==> src/rtl/fft_pkg.sv <==
// Shared definitions for the FFT chain: default geometry and the one-hot
// stage state encoding used by the loader and the butterfly stages.
package fft_pkg;

    localparam int unsigned ADDR_W_DEF = 10;
    localparam int unsigned DATA_W_DEF = 18;
    localparam int unsigned N_DEF      = 1 << ADDR_W_DEF;

    typedef enum logic [3:0] {
        IDLE     = 4'b0001,
        CAPTURE  = 4'b0010,
        HANDOFF  = 4'b0100,
        WAIT_FFT = 4'b1000
    } fft_state_e;

endpackage

==> src/rtl/fft_bitrev.sv <==
// Combinational bit-order reversal of an ADDR_W-bit address; also used by the
// output-reorder stage.
module fft_bitrev #(
    parameter int ADDR_W = 10
) (
    input  logic [ADDR_W-1:0] i_addr,
    output logic [ADDR_W-1:0] o_addr
);

    for (genvar g = 0; g < ADDR_W; g++) begin : g_rev
        assign o_addr[g] = i_addr[ADDR_W-1-g];
    end

endmodule

==> src/rtl/fft_sample_loader.sv <==
// Captures one frame of real samples into the complex sample RAM at
// bit-reversed addresses, hands the frame to the butterfly stage, and waits.
module fft_sample_loader
    import fft_pkg::*;
#(
    parameter int ADDR_W        = ADDR_W_DEF,
    parameter int DATA_W        = DATA_W_DEF,
    parameter bit OFFSET_BINARY = 1'b0
) (
    input  logic              Clk,
    input  logic              reset,
    input  logic              arm,
    input  logic              continuous,
    input  logic              sampleValid,
    input  logic [DATA_W-1:0] sampleData,
    input  logic              fftDone,
    output logic [ADDR_W-1:0] ramAddr,
    output logic [DATA_W-1:0] ramDR,
    output logic [DATA_W-1:0] ramDI,
    output logic              ramWe,
    output logic              start,
    output logic              capturing,
    output logic [7:0]        frameCount,
    output logic [15:0]       dropCount
);

    fft_state_e        r_state;
    fft_state_e        w_next;
    logic [ADDR_W-1:0] r_count;
    logic [ADDR_W-1:0] w_rev;
    logic [DATA_W-1:0] w_conv;
    logic [ADDR_W-1:0] r_ram_addr;
    logic [DATA_W-1:0] r_ram_dr;
    logic              r_ram_we;
    logic              r_start;
    logic              r_capturing;
    logic [7:0]        r_frame;
    logic [15:0]       r_drop;
    logic              w_accept;

    fft_bitrev #(.ADDR_W(ADDR_W)) u_bitrev (
        .i_addr (r_count),
        .o_addr (w_rev)
    );

    assign w_conv   = OFFSET_BINARY ? {~sampleData[DATA_W-1], sampleData[DATA_W-2:0]}
                                    : sampleData;
    assign w_accept = (r_state == CAPTURE) && sampleValid;

    always_comb begin
        w_next = r_state;
        case (r_state)
            IDLE:     if (arm) w_next = CAPTURE;
            CAPTURE:  if (w_accept && (r_count == '1)) w_next = HANDOFF;
            HANDOFF:  w_next = WAIT_FFT;
            WAIT_FFT: if (fftDone) w_next = continuous ? CAPTURE : IDLE;
            default:  w_next = IDLE;
        endcase
    end

    // start is issued from HANDOFF one cycle later, so it trails the last write.
    always_ff @(posedge Clk or posedge reset) begin
        if (reset) begin
            r_state     <= IDLE;
            r_count     <= '0;
            r_ram_addr  <= '0;
            r_ram_dr    <= '0;
            r_ram_we    <= 1'b0;
            r_start     <= 1'b0;
            r_capturing <= 1'b0;
            r_frame     <= '0;
            r_drop      <= '0;
        end else begin
            r_state     <= w_next;
            r_ram_we    <= w_accept;
            r_start     <= (r_state == HANDOFF);
            r_capturing <= (w_next == CAPTURE);
            if (w_accept) begin
                r_ram_addr <= w_rev;
                r_ram_dr   <= w_conv;
                r_count    <= r_count + ADDR_W'(1);
            end else if (r_state != CAPTURE) begin
                r_count <= '0;
            end
            if (r_state == HANDOFF)
                r_frame <= r_frame + 8'd1;
            if ((r_state == WAIT_FFT) && sampleValid && (r_drop != '1))
                r_drop <= r_drop + 16'd1;
        end
    end

    assign ramAddr    = r_ram_addr;
    assign ramDR      = r_ram_dr;
    assign ramDI      = '0;
    assign ramWe      = r_ram_we;
    assign start      = r_start;
    assign capturing  = r_capturing;
    assign frameCount = r_frame;
    assign dropCount  = r_drop;

endmodule

==> config.mk <==
export PLATFORM = asap7
export DESIGN_NAME = fft_sample_loader
export DESIGN_NICKNAME = d
export VERILOG_FILES = /design/src/rtl/fft_pkg.sv /design/src/rtl/fft_bitrev.sv /design/src/rtl/fft_sample_loader.sv
export SDC_FILE = /design/constraint.sdc
export NUM_CORES = 1
export LEC_CHECK = 0
export BUFFER_PORTS_ARGS = -buffer_cell BUFx2_ASAP7_75t_R
export CAP_MARGIN = 20
export CORE_ASPECT_RATIO = 0.8
export CORE_UTILIZATION = 54
export CORNER = TC
export CTS_CLUSTER_SIZE = 20
export DETAILED_ROUTE_END_ITERATION = 8
export PLACE_DENSITY = 0.93
export SLEW_MARGIN = 20
export SYNTH_ARGS = -nofsm -noshare
export SYNTH_HDL_FRONTEND = slang
export SYNTH_HIERARCHICAL = 1
export SYNTH_MINIMUM_KEEP_SIZE = 0
export SYNTH_SLANG_ARGS = --single-unit
export TNS_END_PERCENT = 50
==> constraint.sdc <==
# times in ps, capacitances in fF
create_clock -name Clk -period 420 [get_ports Clk]
set_input_delay 42 -clock Clk [delete_from_list [all_inputs] [get_ports Clk]]
set_output_delay 42 -clock Clk [all_outputs]
set_load 10 [all_outputs]
==> metrics.txt, run 1 <==
# TYPE chip_impl_metric gauge
chip_impl_metric{name="die_width",unit="µm"} 12.6
chip_impl_info{name="slowest_stage",value="DFFASRHQNx1_ASAP7_75t_R"} 1
chip_impl_info{name="setup_repair_after_global_routing_missed_its_margin",value="no"} 1
chip_impl_metric{name="synth_cell_type_count",unit=""} 25
chip_impl_info{name="worst-setup-path-type",value="reg -> reg"} 1
chip_impl_metric{name="setup-tns-final",unit="ps"} 0
chip_impl_metric{name="cts.clk_slew.worst_paths",unit="ps"} 36
chip_impl_metric{name="rows",unit=""} 31
chip_impl_metric{name="clock_buffers_created_by_tritoncts",unit=""} 9
chip_impl_metric{name="synthesis.area_per_instance",unit="µm²"} 0.141
chip_impl_metric{name="drive_gt1_frac",unit=""} 0.368
chip_impl_metric{name="wl",unit="µm"} 899
chip_impl_metric{name="cts_repair_resize_count",unit=""} 0
chip_impl_metric{name="clk_path_buf_depth",unit=""} 2
chip_impl_metric{name="vdd.ir_drop.worst",unit="µV"} 6750
chip_impl_metric{name="worst-r2r-setup-slack",unit="ps"} 80
chip_impl_metric{name="tightestPinTransition",unit="ps"} 214
chip_impl_info{name="critPathCaptureType",value="flop"} 1
chip_impl_metric{name="vias_per_cell",unit=""} 6.04
chip_impl_metric{name="maximum_number_of_pins_on_one_net_before_global_route_repair",unit=""} 40
chip_impl_metric{name="max_cap_violations",unit=""} 0
chip_impl_metric{name="gr-total-overflow",unit=""} 0
chip_impl_metric{name="arrival",unit="ps"} 382
chip_impl_metric{name="final_antenna_net_count",unit=""} 0
chip_impl_metric{name="power_per_cell_area",unit="mW/mm²"} 12400
chip_impl_info{name="run_status",value="finished, final reports clean"} 1
chip_impl_metric{name="port_buffers",unit=""} 78
chip_impl_metric{name="postLayoutSetupSlackWorst",unit="ps"} 79.9
chip_impl_info{name="regToRegStartpoint",value="dropCount[1]$_DFFE_PP0P_"} 1
chip_impl_metric{name="die_area",unit="µm²"} 133
chip_impl_metric{name="timing_hold_violations_final",unit=""} 0
chip_impl_metric{name="fillCellCount",unit=""} 432
chip_impl_metric{name="maxSlewViolCount",unit=""} 0
chip_impl_metric{name="minimum_clock_period",unit="ps"} 340
chip_impl_info{name="cts_tree",value="done"} 1
chip_impl_metric{name="detail_route.first_pass.iterations",unit=""} 2
chip_impl_info{name="leading_cell_type_in_the_layout_fill_and_taps_excluded",value="BUFx2_ASAP7_75t_R"} 1
chip_impl_info{name="cpLargestDelayFamily",value="simple AND/OR/NAND/NOR gates"} 1
chip_impl_metric{name="finalWeightedCongestion",unit=""} 0.586
chip_impl_info{name="worst_path_cell_chain",value="OR4x1 > OR5x1 > OAI21x1 > OR3x2 > XNOR2x1"} 1
chip_impl_metric{name="remaining_drc_errors",unit=""} 0
chip_impl_metric{name="m3RoutedLength",unit="µm"} 434
chip_impl_metric{name="number_of_global_route_vias_before_repair",unit=""} 3156
chip_impl_metric{name="cts_sinks",unit=""} 68
chip_impl_metric{name="placedCellCount",unit=""} 532
chip_impl_metric{name="m4_routed_wl",unit="µm"} 93
chip_impl_metric{name="finClkSkew",unit="ps"} 5.65
chip_impl_info{name="clk_root_buf",value="BUFx2_ASAP7_75t_R"} 1
chip_impl_metric{name="yosys_warning_total",unit=""} 33
chip_impl_metric{name="critical-path-max-stage-delay",unit="ps"} 80
chip_impl_metric{name="leakagePower",unit="nW"} 41.6
chip_impl_metric{name="slew-limit-headroom",unit=""} 0.330
chip_impl_metric{name="first_iter_violations",unit=""} 120
chip_impl_metric{name="reg2reg_depth",unit=""} 5
chip_impl_metric{name="critPathMaxFanout",unit=""} 13
chip_impl_metric{name="via_count",unit=""} 3415
chip_impl_metric{name="detailedPlace.worstSlack",unit="ps"} 85.0
chip_impl_info{name="start_kind",value="flop"} 1
chip_impl_metric{name="setup_viol_count_final",unit=""} 0
chip_impl_metric{name="groute.usage.overall",unit=""} 0.0853
chip_impl_metric{name="dieHeight",unit="µm"} 10.5
chip_impl_metric{name="post_synth_instance_area",unit="µm²"} 49.0
chip_impl_metric{name="fin_cells",unit=""} 565
chip_impl_metric{name="timing.fmax",unit="MHz"} 2940
chip_impl_metric{name="ys_ff_latch",unit=""} 68
chip_impl_metric{name="crit_buf_inv",unit=""} 0
chip_impl_metric{name="final_cell_area",unit="µm²"} 59.9
chip_impl_metric{name="synth-seq-area-share",unit=""} 0.526
chip_impl_metric{name="ios",unit=""} 97
chip_impl_metric{name="post-route-period-util",unit=""} 0.810
chip_impl_metric{name="critical_path_stages",unit=""} 5
chip_impl_metric{name="grt_pass1_wl",unit="µm"} 1470
chip_impl_info{name="final_cell_mix",value="BUFx2_ASAP7_75t_R, INVx1_ASAP7_75t_R, DFFASRHQNx1_ASAP7_75t_R, TIEHIx1_ASAP7_75t_R, OA21x2_ASAP7_75t_R"} 1
chip_impl_metric{name="htreeDepth",unit=""} 3
chip_impl_metric{name="wirelength_m2",unit="µm"} 316
chip_impl_info{name="r2r_end",value="dropCount[2]$_DFFE_PP0P_"} 1
chip_impl_metric{name="totalPowerFinal",unit="W"} 0.000741
chip_impl_metric{name="wire_per_inst",unit="µm"} 1.59
chip_impl_metric{name="placedInstanceArea",unit="µm²"} 57.3
chip_impl_metric{name="nNetsFinal",unit=""} 523
chip_impl_metric{name="floorplan.initialDensity",unit=""} 0.553
chip_impl_metric{name="syn-instance-count",unit=""} 347
chip_impl_metric{name="antenna-diode-count",unit=""} 0
chip_impl_metric{name="area_growth",unit="%"} 22.4
chip_impl_metric{name="worst_ep_required_time",unit="ps"} 462
chip_impl_metric{name="fp.coreArea",unit="µm²"} 88.6
chip_impl_metric{name="dp_hpwl",unit="µm"} 668
chip_impl_metric{name="clkLatencyLatePin",unit="ps"} 62
chip_impl_info{name="hold_class",value="in -> async"} 1
[state kept, by name, summed over array words and instances, names as in the netlist]
register	count
frameCount	8
ramAddr	10
dropCount	16
ramDR	18
r_state	4
start	1
ramWe	1
r_count	10
[cell usage after synthesis]
cell | count | area share
XOR2x2_ASAP7_75t_R | 1 | 0.0033
OR3x2_ASAP7_75t_R | 3 | 0.0063
OR3x1_ASAP7_75t_R | 11 | 0.020
OA21x2_ASAP7_75t_R | 32 | 0.067
BUFx2_ASAP7_75t_R | 40 | 0.060
NAND2x1_ASAP7_75t_R | 4 | 0.0071
AND5x1_ASAP7_75t_R | 1 | 0.0024
DFFASRHQNx1_ASAP7_75t_R | 68 | 0.53
XNOR2x1_ASAP7_75t_R | 4 | 0.014
OR4x1_ASAP7_75t_R | 12 | 0.025
OR2x2_ASAP7_75t_R | 7 | 0.013
XNOR2x2_ASAP7_75t_R | 16 | 0.052
AND3x1_ASAP7_75t_R | 6 | 0.011
OR5x1_ASAP7_75t_R | 2 | 0.0048
TIEHIx1_ASAP7_75t_R | 1 | 0.00089
AND4x1_ASAP7_75t_R | 4 | 0.0083
AOI21x1_ASAP7_75t_R | 1 | 0.0024
TIELOx1_ASAP7_75t_R | 1 | 0.00089
BUFx6f_ASAP7_75t_R | 1 | 0.0030
AND2x2_ASAP7_75t_R | 11 | 0.020
OAI21x1_ASAP7_75t_R | 10 | 0.024
NOR2x1_ASAP7_75t_R | 2 | 0.0036
INVx1_ASAP7_75t_R | 77 | 0.069
AO21x1_ASAP7_75t_R | 31 | 0.055
OR4x2_ASAP7_75t_R | 1 | 0.0024
[per-stage QoR]
| step | hold WS [ps] | utilization |
|---|---|---|
| after floorplan | 52.7 | - |
| after global placement | 59.4 | 0.646 |
| after detailed placement | 59.6 | 0.646 |
| after CTS | 2.12 | 0.677 |
| after global routing | 0.217 | 0.677 |
| final | 0.383 | 0.677 |
[metal layers]
metal  GRT usage  up-vias  part of all wire
M1             -     1272                 -
M2         0.191     1810              0.35
M3         0.164      268              0.48
M4        0.0234       65              0.10
M5        0.0438        0             0.060
M6             0        0                 0
M7             0        -                 0
[worst register-to-register path: cells and delay by family, from the launching register on]
family | cells | stage delay (ps)
simple gates | 3 | 159
xor+xnor | 1 | 23
compound gates | 1 | 57
flops | 1 | 80
[cell type report]
type,count,area [µm²],share of cell area
repair buffers,98,7.17,0.120
inverters,77,3.38,0.0564
clock inverters,3,0.248,0.00414
tie cells,86,3.76,0.0628
well taps,62,1.81,0.0302
clock buffers,12,1.11,0.0185
multi-input cells,159,16.7,0.278
flip-flops and latches,68,25.8,0.430
[cells by family (layout without fill, tap and decap cells)]
| family | Yosys count | in the layout | synth area share |
|---|---|---|---|
| flip-flops | 68 | 68 | 0.526 |
| buffers and inverters | 118 | 190 | 0.131 |
| AND/OR/NAND/NOR | 64 | 64 | 0.122 |
| XOR/XNOR | 21 | 21 | 0.0700 |
| other | 2 | 86 | 0.00179 |
| AO/OA/AOI/OAI | 74 | 74 | 0.148 |
[worst max-delay path by stage]
stage,start,end,slack [ps]
after CTS,dropCount[1]$_DFFE_PP0P_,dropCount[2]$_DFFE_PP0P_,82
after floorplan,dropCount[1]$_DFFE_PP0P_,dropCount[2]$_DFFE_PP0P_,115
after global placement,dropCount[1]$_DFFE_PP0P_,dropCount[2]$_DFFE_PP0P_,92
after detailed placement,dropCount[1]$_DFFE_PP0P_,dropCount[2]$_DFFE_PP0P_,85
after global routing,dropCount[1]$_DFFE_PP0P_,dropCount[2]$_DFFE_PP0P_,69
final,dropCount[1]$_DFFE_PP0P_,dropCount[2]$_DFFE_PP0P_,80
[power by group]
| part | leakage [nW] | internal (W) | switching [W] |
|---|---|---|---|
| logic | 28.9 | 0.000132 | 0.000264 |
| registers | 11.2 | 0.000215 | 0.0000184 |
| clock network | 1.51 | 0.0000448 | 0.0000658 |
[timing repair]
| action | CTS | global route |
|---|---|---|
| setup buffers | 0 | 0 |
| hold buffers | 18 | 0 |
| hold endpoints to repair | 18 | 0 |
Power figures use the tool's default switching activity.
==> inputs of run 2 (changes only) <==
==> constraint.sdc (replaced) <==
# times in ps, capacitances in fF
create_clock -name Clk -period 340 [get_ports Clk]
set_input_delay 34 -clock Clk [delete_from_list [all_inputs] [get_ports Clk]]
set_output_delay 34 -clock Clk [all_outputs]
set_load 10 [all_outputs]
==> run 2 against run 1 <==
Compared with the run above:
- sequential share of layout area down 0.37 points
- worst hold slack improved by 6.4 ps
- flip-flop and latch count unchanged
- clock skew grew 0.15 ps
- highest routed layer unchanged
- routed wire length grew 5.6%
- count of clock-buffer cells in the layout stayed put
- design area grew 0.88%
- critical path depth stayed put
- non-clock buffer count is 9 higher
- register-to-register slack lost 63 ps
- first-iteration DRC count shrank 38%
- largest power group unchanged
- final cell count increased by 1.4%
==> metrics.txt, run 2 (same netlist as run 1, synthesis figures left out) <==
# TYPE chip_impl_metric gauge
chip_impl_metric{name="wire_per_inst",unit="µm"} 1.66
chip_impl_metric{name="vdd.ir_drop.worst",unit="µV"} 8890
chip_impl_info{name="cts_tree",value="done"} 1
chip_impl_metric{name="minimum_clock_period",unit="ps"} 323
chip_impl_metric{name="clkLatencyLatePin",unit="ps"} 62
chip_impl_metric{name="groute.usage.overall",unit=""} 0.0886
chip_impl_metric{name="critical-path-max-stage-delay",unit="ps"} 78
chip_impl_metric{name="fp.coreArea",unit="µm²"} 88.6
chip_impl_metric{name="max_cap_violations",unit=""} 0
chip_impl_info{name="start_kind",value="flop"} 1
chip_impl_metric{name="combinationalPowerShare",unit=""} 0.546
chip_impl_metric{name="grt_pass1_wl",unit="µm"} 1520
chip_impl_metric{name="cts_sinks",unit=""} 68
chip_impl_metric{name="leakagePower",unit="nW"} 42.6
chip_impl_metric{name="die_area",unit="µm²"} 133
chip_impl_metric{name="timing_hold_violations_final",unit=""} 0
chip_impl_metric{name="die_width",unit="µm"} 12.6
chip_impl_metric{name="post-route-period-util",unit=""} 0.951
chip_impl_info{name="worst-setup-path-type",value="reg -> reg"} 1
chip_impl_metric{name="worst_ep_required_time",unit="ps"} 382
chip_impl_metric{name="setup-tns-final",unit="ps"} 0
chip_impl_metric{name="port_buffers",unit=""} 78
chip_impl_metric{name="cts.clk_slew.worst_paths",unit="ps"} 32
chip_impl_metric{name="nNetsFinal",unit=""} 532
chip_impl_metric{name="maxSlewViolCount",unit=""} 0
chip_impl_metric{name="area_growth",unit="%"} 23.5
chip_impl_metric{name="internal_power",unit="W"} 0.000475
chip_impl_metric{name="total_switching_power",unit="W"} 0.000426
chip_impl_metric{name="slew-limit-headroom",unit=""} 0.329
chip_impl_metric{name="antenna-diode-count",unit=""} 0
chip_impl_metric{name="cts_repair_resize_count",unit=""} 0
chip_impl_metric{name="power_per_cell_area",unit="mW/mm²"} 14900
chip_impl_metric{name="critPathMaxFanout",unit=""} 12
chip_impl_info{name="slowest_stage",value="DFFASRHQNx1_ASAP7_75t_R"} 1
chip_impl_info{name="setup_repair_after_global_routing_missed_its_margin",value="no"} 1
chip_impl_metric{name="arrival",unit="ps"} 365
chip_impl_metric{name="number_of_global_route_vias_before_repair",unit=""} 3286
chip_impl_metric{name="share_seq_of_total_power",unit=""} 0.321
chip_impl_metric{name="finClkSkew",unit="ps"} 5.80
chip_impl_metric{name="maximum_number_of_pins_on_one_net_before_global_route_repair",unit=""} 40
chip_impl_metric{name="tightestPinTransition",unit="ps"} 215
chip_impl_metric{name="finalWeightedCongestion",unit=""} 0.581
chip_impl_metric{name="remaining_drc_errors",unit=""} 0
chip_impl_metric{name="totalPowerFinal",unit="W"} 0.000901
chip_impl_info{name="cp-startpoint",value="dropCount[7]$_DFFE_PP0P_"} 1
chip_impl_metric{name="sw_frac_of_total",unit=""} 0.473
chip_impl_metric{name="largest_register_ffs",unit=""} 18
chip_impl_metric{name="clk_path_buf_depth",unit=""} 2
chip_impl_info{name="critPathCaptureType",value="flop"} 1
chip_impl_metric{name="gr-total-overflow",unit=""} 0
chip_impl_metric{name="setup_viol_count_final",unit=""} 0
chip_impl_metric{name="drive_gt1_frac",unit=""} 0.378
chip_impl_metric{name="vias_per_cell",unit=""} 6.13
chip_impl_metric{name="first_iter_violations",unit=""} 75
chip_impl_metric{name="clkPwrFrac",unit=""} 0.134
chip_impl_metric{name="wl",unit="µm"} 949
chip_impl_metric{name="floorplan.initialDensity",unit=""} 0.553
chip_impl_metric{name="dp_hpwl",unit="µm"} 714
chip_impl_info{name="worst_path_cell_chain",value="OR4x1 > OR5x1 > OAI21x1 > OR3x2 > XNOR2x1"} 1
chip_impl_info{name="hold_class",value="in -> reg"} 1
chip_impl_metric{name="detail_route.first_pass.iterations",unit=""} 4
chip_impl_metric{name="rows",unit=""} 31
chip_impl_metric{name="dieHeight",unit="µm"} 10.5
chip_impl_metric{name="final_antenna_net_count",unit=""} 0
chip_impl_info{name="leading_cell_type_in_the_layout_fill_and_taps_excluded",value="BUFx2_ASAP7_75t_R"} 1
chip_impl_metric{name="via_count",unit=""} 3511
chip_impl_metric{name="timing.fmax",unit="MHz"} 3090
chip_impl_info{name="final_cell_mix",value="BUFx2_ASAP7_75t_R, INVx1_ASAP7_75t_R, DFFASRHQNx1_ASAP7_75t_R, TIEHIx1_ASAP7_75t_R, OA21x2_ASAP7_75t_R"} 1
chip_impl_metric{name="ios",unit=""} 97
chip_impl_info{name="source_of_the_worst_hold_timing_path",value="sampleData[15]"} 1
chip_impl_metric{name="clock_buffers_created_by_tritoncts",unit=""} 9
chip_impl_info{name="regToRegStartpoint",value="dropCount[7]$_DFFE_PP0P_"} 1
chip_impl_metric{name="htreeDepth",unit=""} 3
chip_impl_info{name="run_status",value="finished, final reports clean"} 1
chip_impl_info{name="clk_root_buf",value="BUFx2_ASAP7_75t_R"} 1
## run 2: cell types whose count changed in the layout (fill, tap and decap cells not counted)
cell / delta
BUFx10_ASAP7_75t_R: -1
BUFx2_ASAP7_75t_R: +3
BUFx3_ASAP7_75t_R: +7
INVx3_ASAP7_75t_R: +1
INVx4_ASAP7_75t_R: -2
## run 2: power by group through the flow
| stage | Combinational [W] | Sequential, W | Clock [W] |
|---|---|---|---|
| after floorplan | 0.000410 | 0.000293 | 0 |
| after global placement | 0.000482 | 0.000294 | 0 |
| after detailed placement | 0.000486 | 0.000296 | 0 |
| after CTS | 0.000492 | 0.000289 | 0.000121 |
| after global routing | 0.000506 | 0.000291 | 0.000128 |
| final | 0.000491 | 0.000289 | 0.000120 |
## run 2: stage by stage
step                area [µm²]  hold slack [ps]   util  cells  setup slack, ps
floorplan                 52.6             44.7      -    431             34.9
global placement          57.9             59.4  0.653    539             29.5
detailed placement        57.9             61.1  0.653    539             22.2
CTS                       60.5             6.37  0.683    573             21.6
global route              60.5             2.30  0.683    573             9.43
finish                    60.5             6.82  0.683    573             16.6
## run 2: critical path: cells and delay by family, from the launching register on
family / cells / cell delay (ps)
XOR/XNOR: 1 / 21
flip-flops: 1 / 78
AND/OR/NAND/NOR: 3 / 148
AO/OA/AOI/OAI: 1 / 55
## run 2: layer usage
layer  GRT usage  wire [µm]  vias to the layer above
M1             -          -                     1290
M2         0.193        322                     1848
M3         0.180        473                      297
M4        0.0252         99                       76
M5        0.0381         53                        0
M6             0          0                        0
M7             0          0                        -
## run 2: what timing repair did
action	CTS	global route
endpoints found under the hold margin	42	0
setup buffers	0	0
hold buffers	20	0
setup endpoints to repair	0	0
## run 2: area by class of cell
type                       count  area [µm²]
clock buffer                  12       0.977
fill                         405        28.1
sequential                    68        25.8
timing repair buffer         107        7.93
clock inverter                 2       0.146
multi-input combinational    159        16.7
tap                           62        1.81
tie                           86        3.76
inverter                      77        3.38
## run 2: worst paths after layout
kind,end,slack (ps),cells after the start
setup / recovery,dropCount[2]$_DFFE_PP0P_,17,5
hold / removal,ramDR[15]$_DFFE_PP0P_,7,3
setup reg to reg,dropCount[2]$_DFFE_PP0P_,17,5
hold reg to reg,dropCount[15]$_DFFE_PP0P_,61,1
max in group asynchronous,r_count[1]$_DFFE_PP0P_,230,4
min in group asynchronous,ramAddr[5]$_DFFE_PP0P_,9,3
==> inputs of run 3 (changes only) <==
--- a/config.mk
+++ b/config.mk
@@ -7,12 +7,14 @@
 export LEC_CHECK = 0
 export BUFFER_PORTS_ARGS = -buffer_cell BUFx2_ASAP7_75t_R
 export CAP_MARGIN = 20
+export CELL_PAD_IN_SITES_DETAIL_PLACEMENT = 1
+export CELL_PAD_IN_SITES_GLOBAL_PLACEMENT = 1
 export CORE_ASPECT_RATIO = 0.8
-export CORE_UTILIZATION = 54
+export CORE_UTILIZATION = 42
 export CORNER = TC
 export CTS_CLUSTER_SIZE = 20
 export DETAILED_ROUTE_END_ITERATION = 8
-export PLACE_DENSITY = 0.93
+export PLACE_DENSITY = 0.92
 export SLEW_MARGIN = 20
 export SYNTH_ARGS = -nofsm -noshare
 export SYNTH_HDL_FRONTEND = slang
==> run 3 against run 2 <==
Compared with the run above:
- global-route usage down 0.61 points
- fmax up 1.6%
- setup slack better by 5.1 ps
- clock power up 37%
- utilization down 14 points
- flip-flop and latch count unchanged
- combinational power up 1%
- largest cell class unchanged
- worst hold slack worse by 4.3 ps
- via count down 0.97%
- routed wire length up 13%
- highest routed layer unchanged
==> metrics.txt, run 3 (same netlist as run 1, synthesis figures left out) <==
# TYPE chip_impl_metric gauge
chip_impl_metric{name="m4_routed_wl",unit="µm"} 82
chip_impl_metric{name="cts_sinks",unit=""} 68
chip_impl_metric{name="setup-tns-final",unit="ps"} 0
chip_impl_metric{name="finalWeightedCongestion",unit=""} 0.535
chip_impl_metric{name="fillCellCount",unit=""} 822
chip_impl_metric{name="clk_path_buf_depth",unit=""} 2
chip_impl_metric{name="slew-limit-headroom",unit=""} 0.527
chip_impl_metric{name="detail_route.first_pass.iterations",unit=""} 3
chip_impl_metric{name="largest_register_ffs",unit=""} 18
chip_impl_metric{name="vias_per_cell",unit=""} 5.97
chip_impl_metric{name="clock_buffers_created_by_tritoncts",unit=""} 9
chip_impl_info{name="run_status",value="finished, final reports clean"} 1
chip_impl_info{name="clk_root_buf",value="BUFx4_ASAP7_75t_R"} 1
chip_impl_metric{name="dp_hpwl",unit="µm"} 775
chip_impl_metric{name="gr-total-overflow",unit=""} 0
chip_impl_metric{name="wl",unit="µm"} 1080
chip_impl_metric{name="maximum_number_of_pins_on_one_net_before_global_route_repair",unit=""} 40
chip_impl_metric{name="cts_repair_resize_count",unit=""} 0
chip_impl_metric{name="detailedPlace.worstSlack",unit="ps"} 25.4
chip_impl_metric{name="antenna-diode-count",unit=""} 0
chip_impl_metric{name="postLayoutSetupSlackWorst",unit="ps"} 21.7
chip_impl_metric{name="finClkSkew",unit="ps"} 4.15
chip_impl_metric{name="critPathMaxFanout",unit=""} 11
chip_impl_metric{name="final_antenna_net_count",unit=""} 0
chip_impl_metric{name="wirelength_m2",unit="µm"} 377
chip_impl_metric{name="tightestPinTransition",unit="ps"} 152
chip_impl_metric{name="leakagePower",unit="nW"} 43.8
chip_impl_metric{name="holdWs",unit="ps"} 2.55
chip_impl_metric{name="m3_usage",unit=""} 0.179
chip_impl_metric{name="max_cap_violations",unit=""} 0
chip_impl_metric{name="area_growth",unit="%"} 25.2
chip_impl_metric{name="timing_hold_violations_final",unit=""} 0
chip_impl_metric{name="floorplan.initialDensity",unit=""} 0.430
chip_impl_metric{name="reg2reg_depth",unit=""} 5
chip_impl_metric{name="ios",unit=""} 97
chip_impl_metric{name="grtUsagem4",unit=""} 0.0210
chip_impl_metric{name="power_per_cell_area",unit="mW/mm²"} 15500
chip_impl_metric{name="maxSlewViolCount",unit=""} 0
chip_impl_metric{name="wire_per_inst",unit="µm"} 1.85
chip_impl_metric{name="m3RoutedLength",unit="µm"} 568
chip_impl_info{name="hold_class",value="in -> async"} 1
chip_impl_info{name="r2r_end",value="dropCount[0]$_DFFE_PP0P_"} 1
chip_impl_metric{name="setup_viol_count_final",unit=""} 0
chip_impl_metric{name="clkLatencyLatePin",unit="ps"} 62
chip_impl_metric{name="fp.coreArea",unit="µm²"} 114
chip_impl_metric{name="worst-r2r-setup-slack",unit="ps"} 22
chip_impl_metric{name="groute.usage.overall",unit=""} 0.0825
chip_impl_info{name="final_cell_mix",value="BUFx2_ASAP7_75t_R, INVx1_ASAP7_75t_R, DFFASRHQNx1_ASAP7_75t_R, TIEHIx1_ASAP7_75t_R, OA21x2_ASAP7_75t_R"} 1
chip_impl_info{name="leading_cell_type_in_the_layout_fill_and_taps_excluded",value="BUFx2_ASAP7_75t_R"} 1
chip_impl_metric{name="vdd.ir_drop.worst",unit="µV"} 5070
chip_impl_metric{name="totalPowerFinal",unit="W"} 0.000951
chip_impl_metric{name="gr-usage-m2",unit=""} 0.171
chip_impl_metric{name="port_buffers",unit=""} 78
chip_impl_metric{name="remaining_drc_errors",unit=""} 0
chip_impl_metric{name="die_width",unit="µm"} 14.1
chip_impl_metric{name="via_count",unit=""} 3477
chip_impl_metric{name="worst_ep_required_time",unit="ps"} 385
chip_impl_info{name="setup_repair_after_global_routing_missed_its_margin",value="no"} 1
chip_impl_info{name="worst-setup-path-type",value="reg -> reg"} 1
chip_impl_metric{name="number_of_global_route_vias_before_repair",unit=""} 3454
chip_impl_info{name="regToRegStartpoint",value="dropCount[7]$_DFFE_PP0P_"} 1
chip_impl_metric{name="grt_pass1_wl",unit="µm"} 1710
chip_impl_metric{name="cts.clk_slew.worst_paths",unit="ps"} 22
chip_impl_metric{name="first_iter_violations",unit=""} 51
chip_impl_metric{name="drive_gt1_frac",unit=""} 0.379
chip_impl_info{name="cts_tree",value="done"} 1
chip_impl_metric{name="post-route-period-util",unit=""} 0.936
chip_impl_metric{name="dieHeight",unit="µm"} 11.7
chip_impl_metric{name="arrival",unit="ps"} 363
chip_impl_metric{name="minimum_clock_period",unit="ps"} 318
chip_impl_info{name="critPathCaptureType",value="flop"} 1
chip_impl_info{name="grt_busiest_layer",value="M3"} 1
chip_impl_info{name="start_kind",value="flop"} 1
chip_impl_metric{name="timing.fmax",unit="MHz"} 3140
chip_impl_metric{name="die_area",unit="µm²"} 164
chip_impl_metric{name="htreeDepth",unit=""} 3
chip_impl_metric{name="utilization",unit=""} 0.539
chip_impl_metric{name="rows",unit=""} 35
chip_impl_metric{name="nNetsFinal",unit=""} 531
run 3: cell count changes in the layout (fill, tap and decap cells not counted):
cell / previous run / this run
BUFx3_ASAP7_75t_R: 9 / 7
BUFx10_ASAP7_75t_R: 0 / 1
BUFx6f_ASAP7_75t_R: 0 / 2
BUFx4_ASAP7_75t_R: 0 / 9
INVx4_ASAP7_75t_R: 0 / 1
INVx5_ASAP7_75t_R: 0 / 1
INVx3_ASAP7_75t_R: 2 / 3
BUFx2_ASAP7_75t_R: 109 / 97
run 3: power by group:
part / leakage (nW) / internal (W) / total (W) / switching [W]
sequential: 11.2 / 0.000267 / 0.000291 / 0.0000239
clock: 2.08 / 0.0000763 / 0.000164 / 0.0000878
combinational: 30.6 / 0.000165 / 0.000496 / 0.000331
run 3: metal layers:
layer,vias to the layer above,part of all wire
M1,1291,-
M2,1921,0.35
M3,200,0.53
M4,65,0.076
M5,0,0.046
M6,0,0
M7,-,0
run 3: layout make-up:
type / instances / area, µm² / area share
repair buffers: 106 / 7.98 / 0.130
multi-input cells: 159 / 16.7 / 0.272
flip-flops and latches: 68 / 25.8 / 0.420
clock buffers: 11 / 1.30 / 0.0212
inverters: 77 / 3.38 / 0.0552
tie cells: 86 / 3.76 / 0.0613
well taps: 70 / 2.04 / 0.0333
clock inverters: 5 / 0.408 / 0.00666
run 3: worst max path at each step:
stage	start	endpoint	cells past startpoint
floorplan	dropCount[1]$_DFFE_PP0P_	dropCount[2]$_DFFE_PP0P_	6
global placement	dropCount[7]$_DFFE_PP0P_	dropCount[7]$_DFFE_PP0P_	5
detailed placement	dropCount[7]$_DFFE_PP0P_	dropCount[7]$_DFFE_PP0P_	5
CTS	dropCount[7]$_DFFE_PP0P_	dropCount[0]$_DFFE_PP0P_	5
global route	dropCount[7]$_DFFE_PP0P_	dropCount[0]$_DFFE_PP0P_	5
finish	dropCount[7]$_DFFE_PP0P_	dropCount[0]$_DFFE_PP0P_	5
run 3: per-stage QoR:
step,instance area [µm²],std cells
after floorplan,52.6,431
after global placement,58.2,547
after detailed placement,58.2,547
after CTS,61.3,582
after global routing,61.3,582
final,61.3,582
run 3: worst max-delay path: stages, from the launching register on:
cell and delay (ps):
DFFASRHQNx1_ASAP7_75t_R 77, OR4x1_ASAP7_75t_R 49, OR5x1_ASAP7_75t_R 61, OAI21x1_ASAP7_75t_R 52, BUFx3_ASAP7_75t_R 37, XNOR2x2_ASAP7_75t_R 24
run 3: repair_timing:
item	in CTS	in global routing
hold buffers	19	0
setup buffers	0	0
endpoints found under the setup margin	0	0
endpoints found under the hold margin	19	0
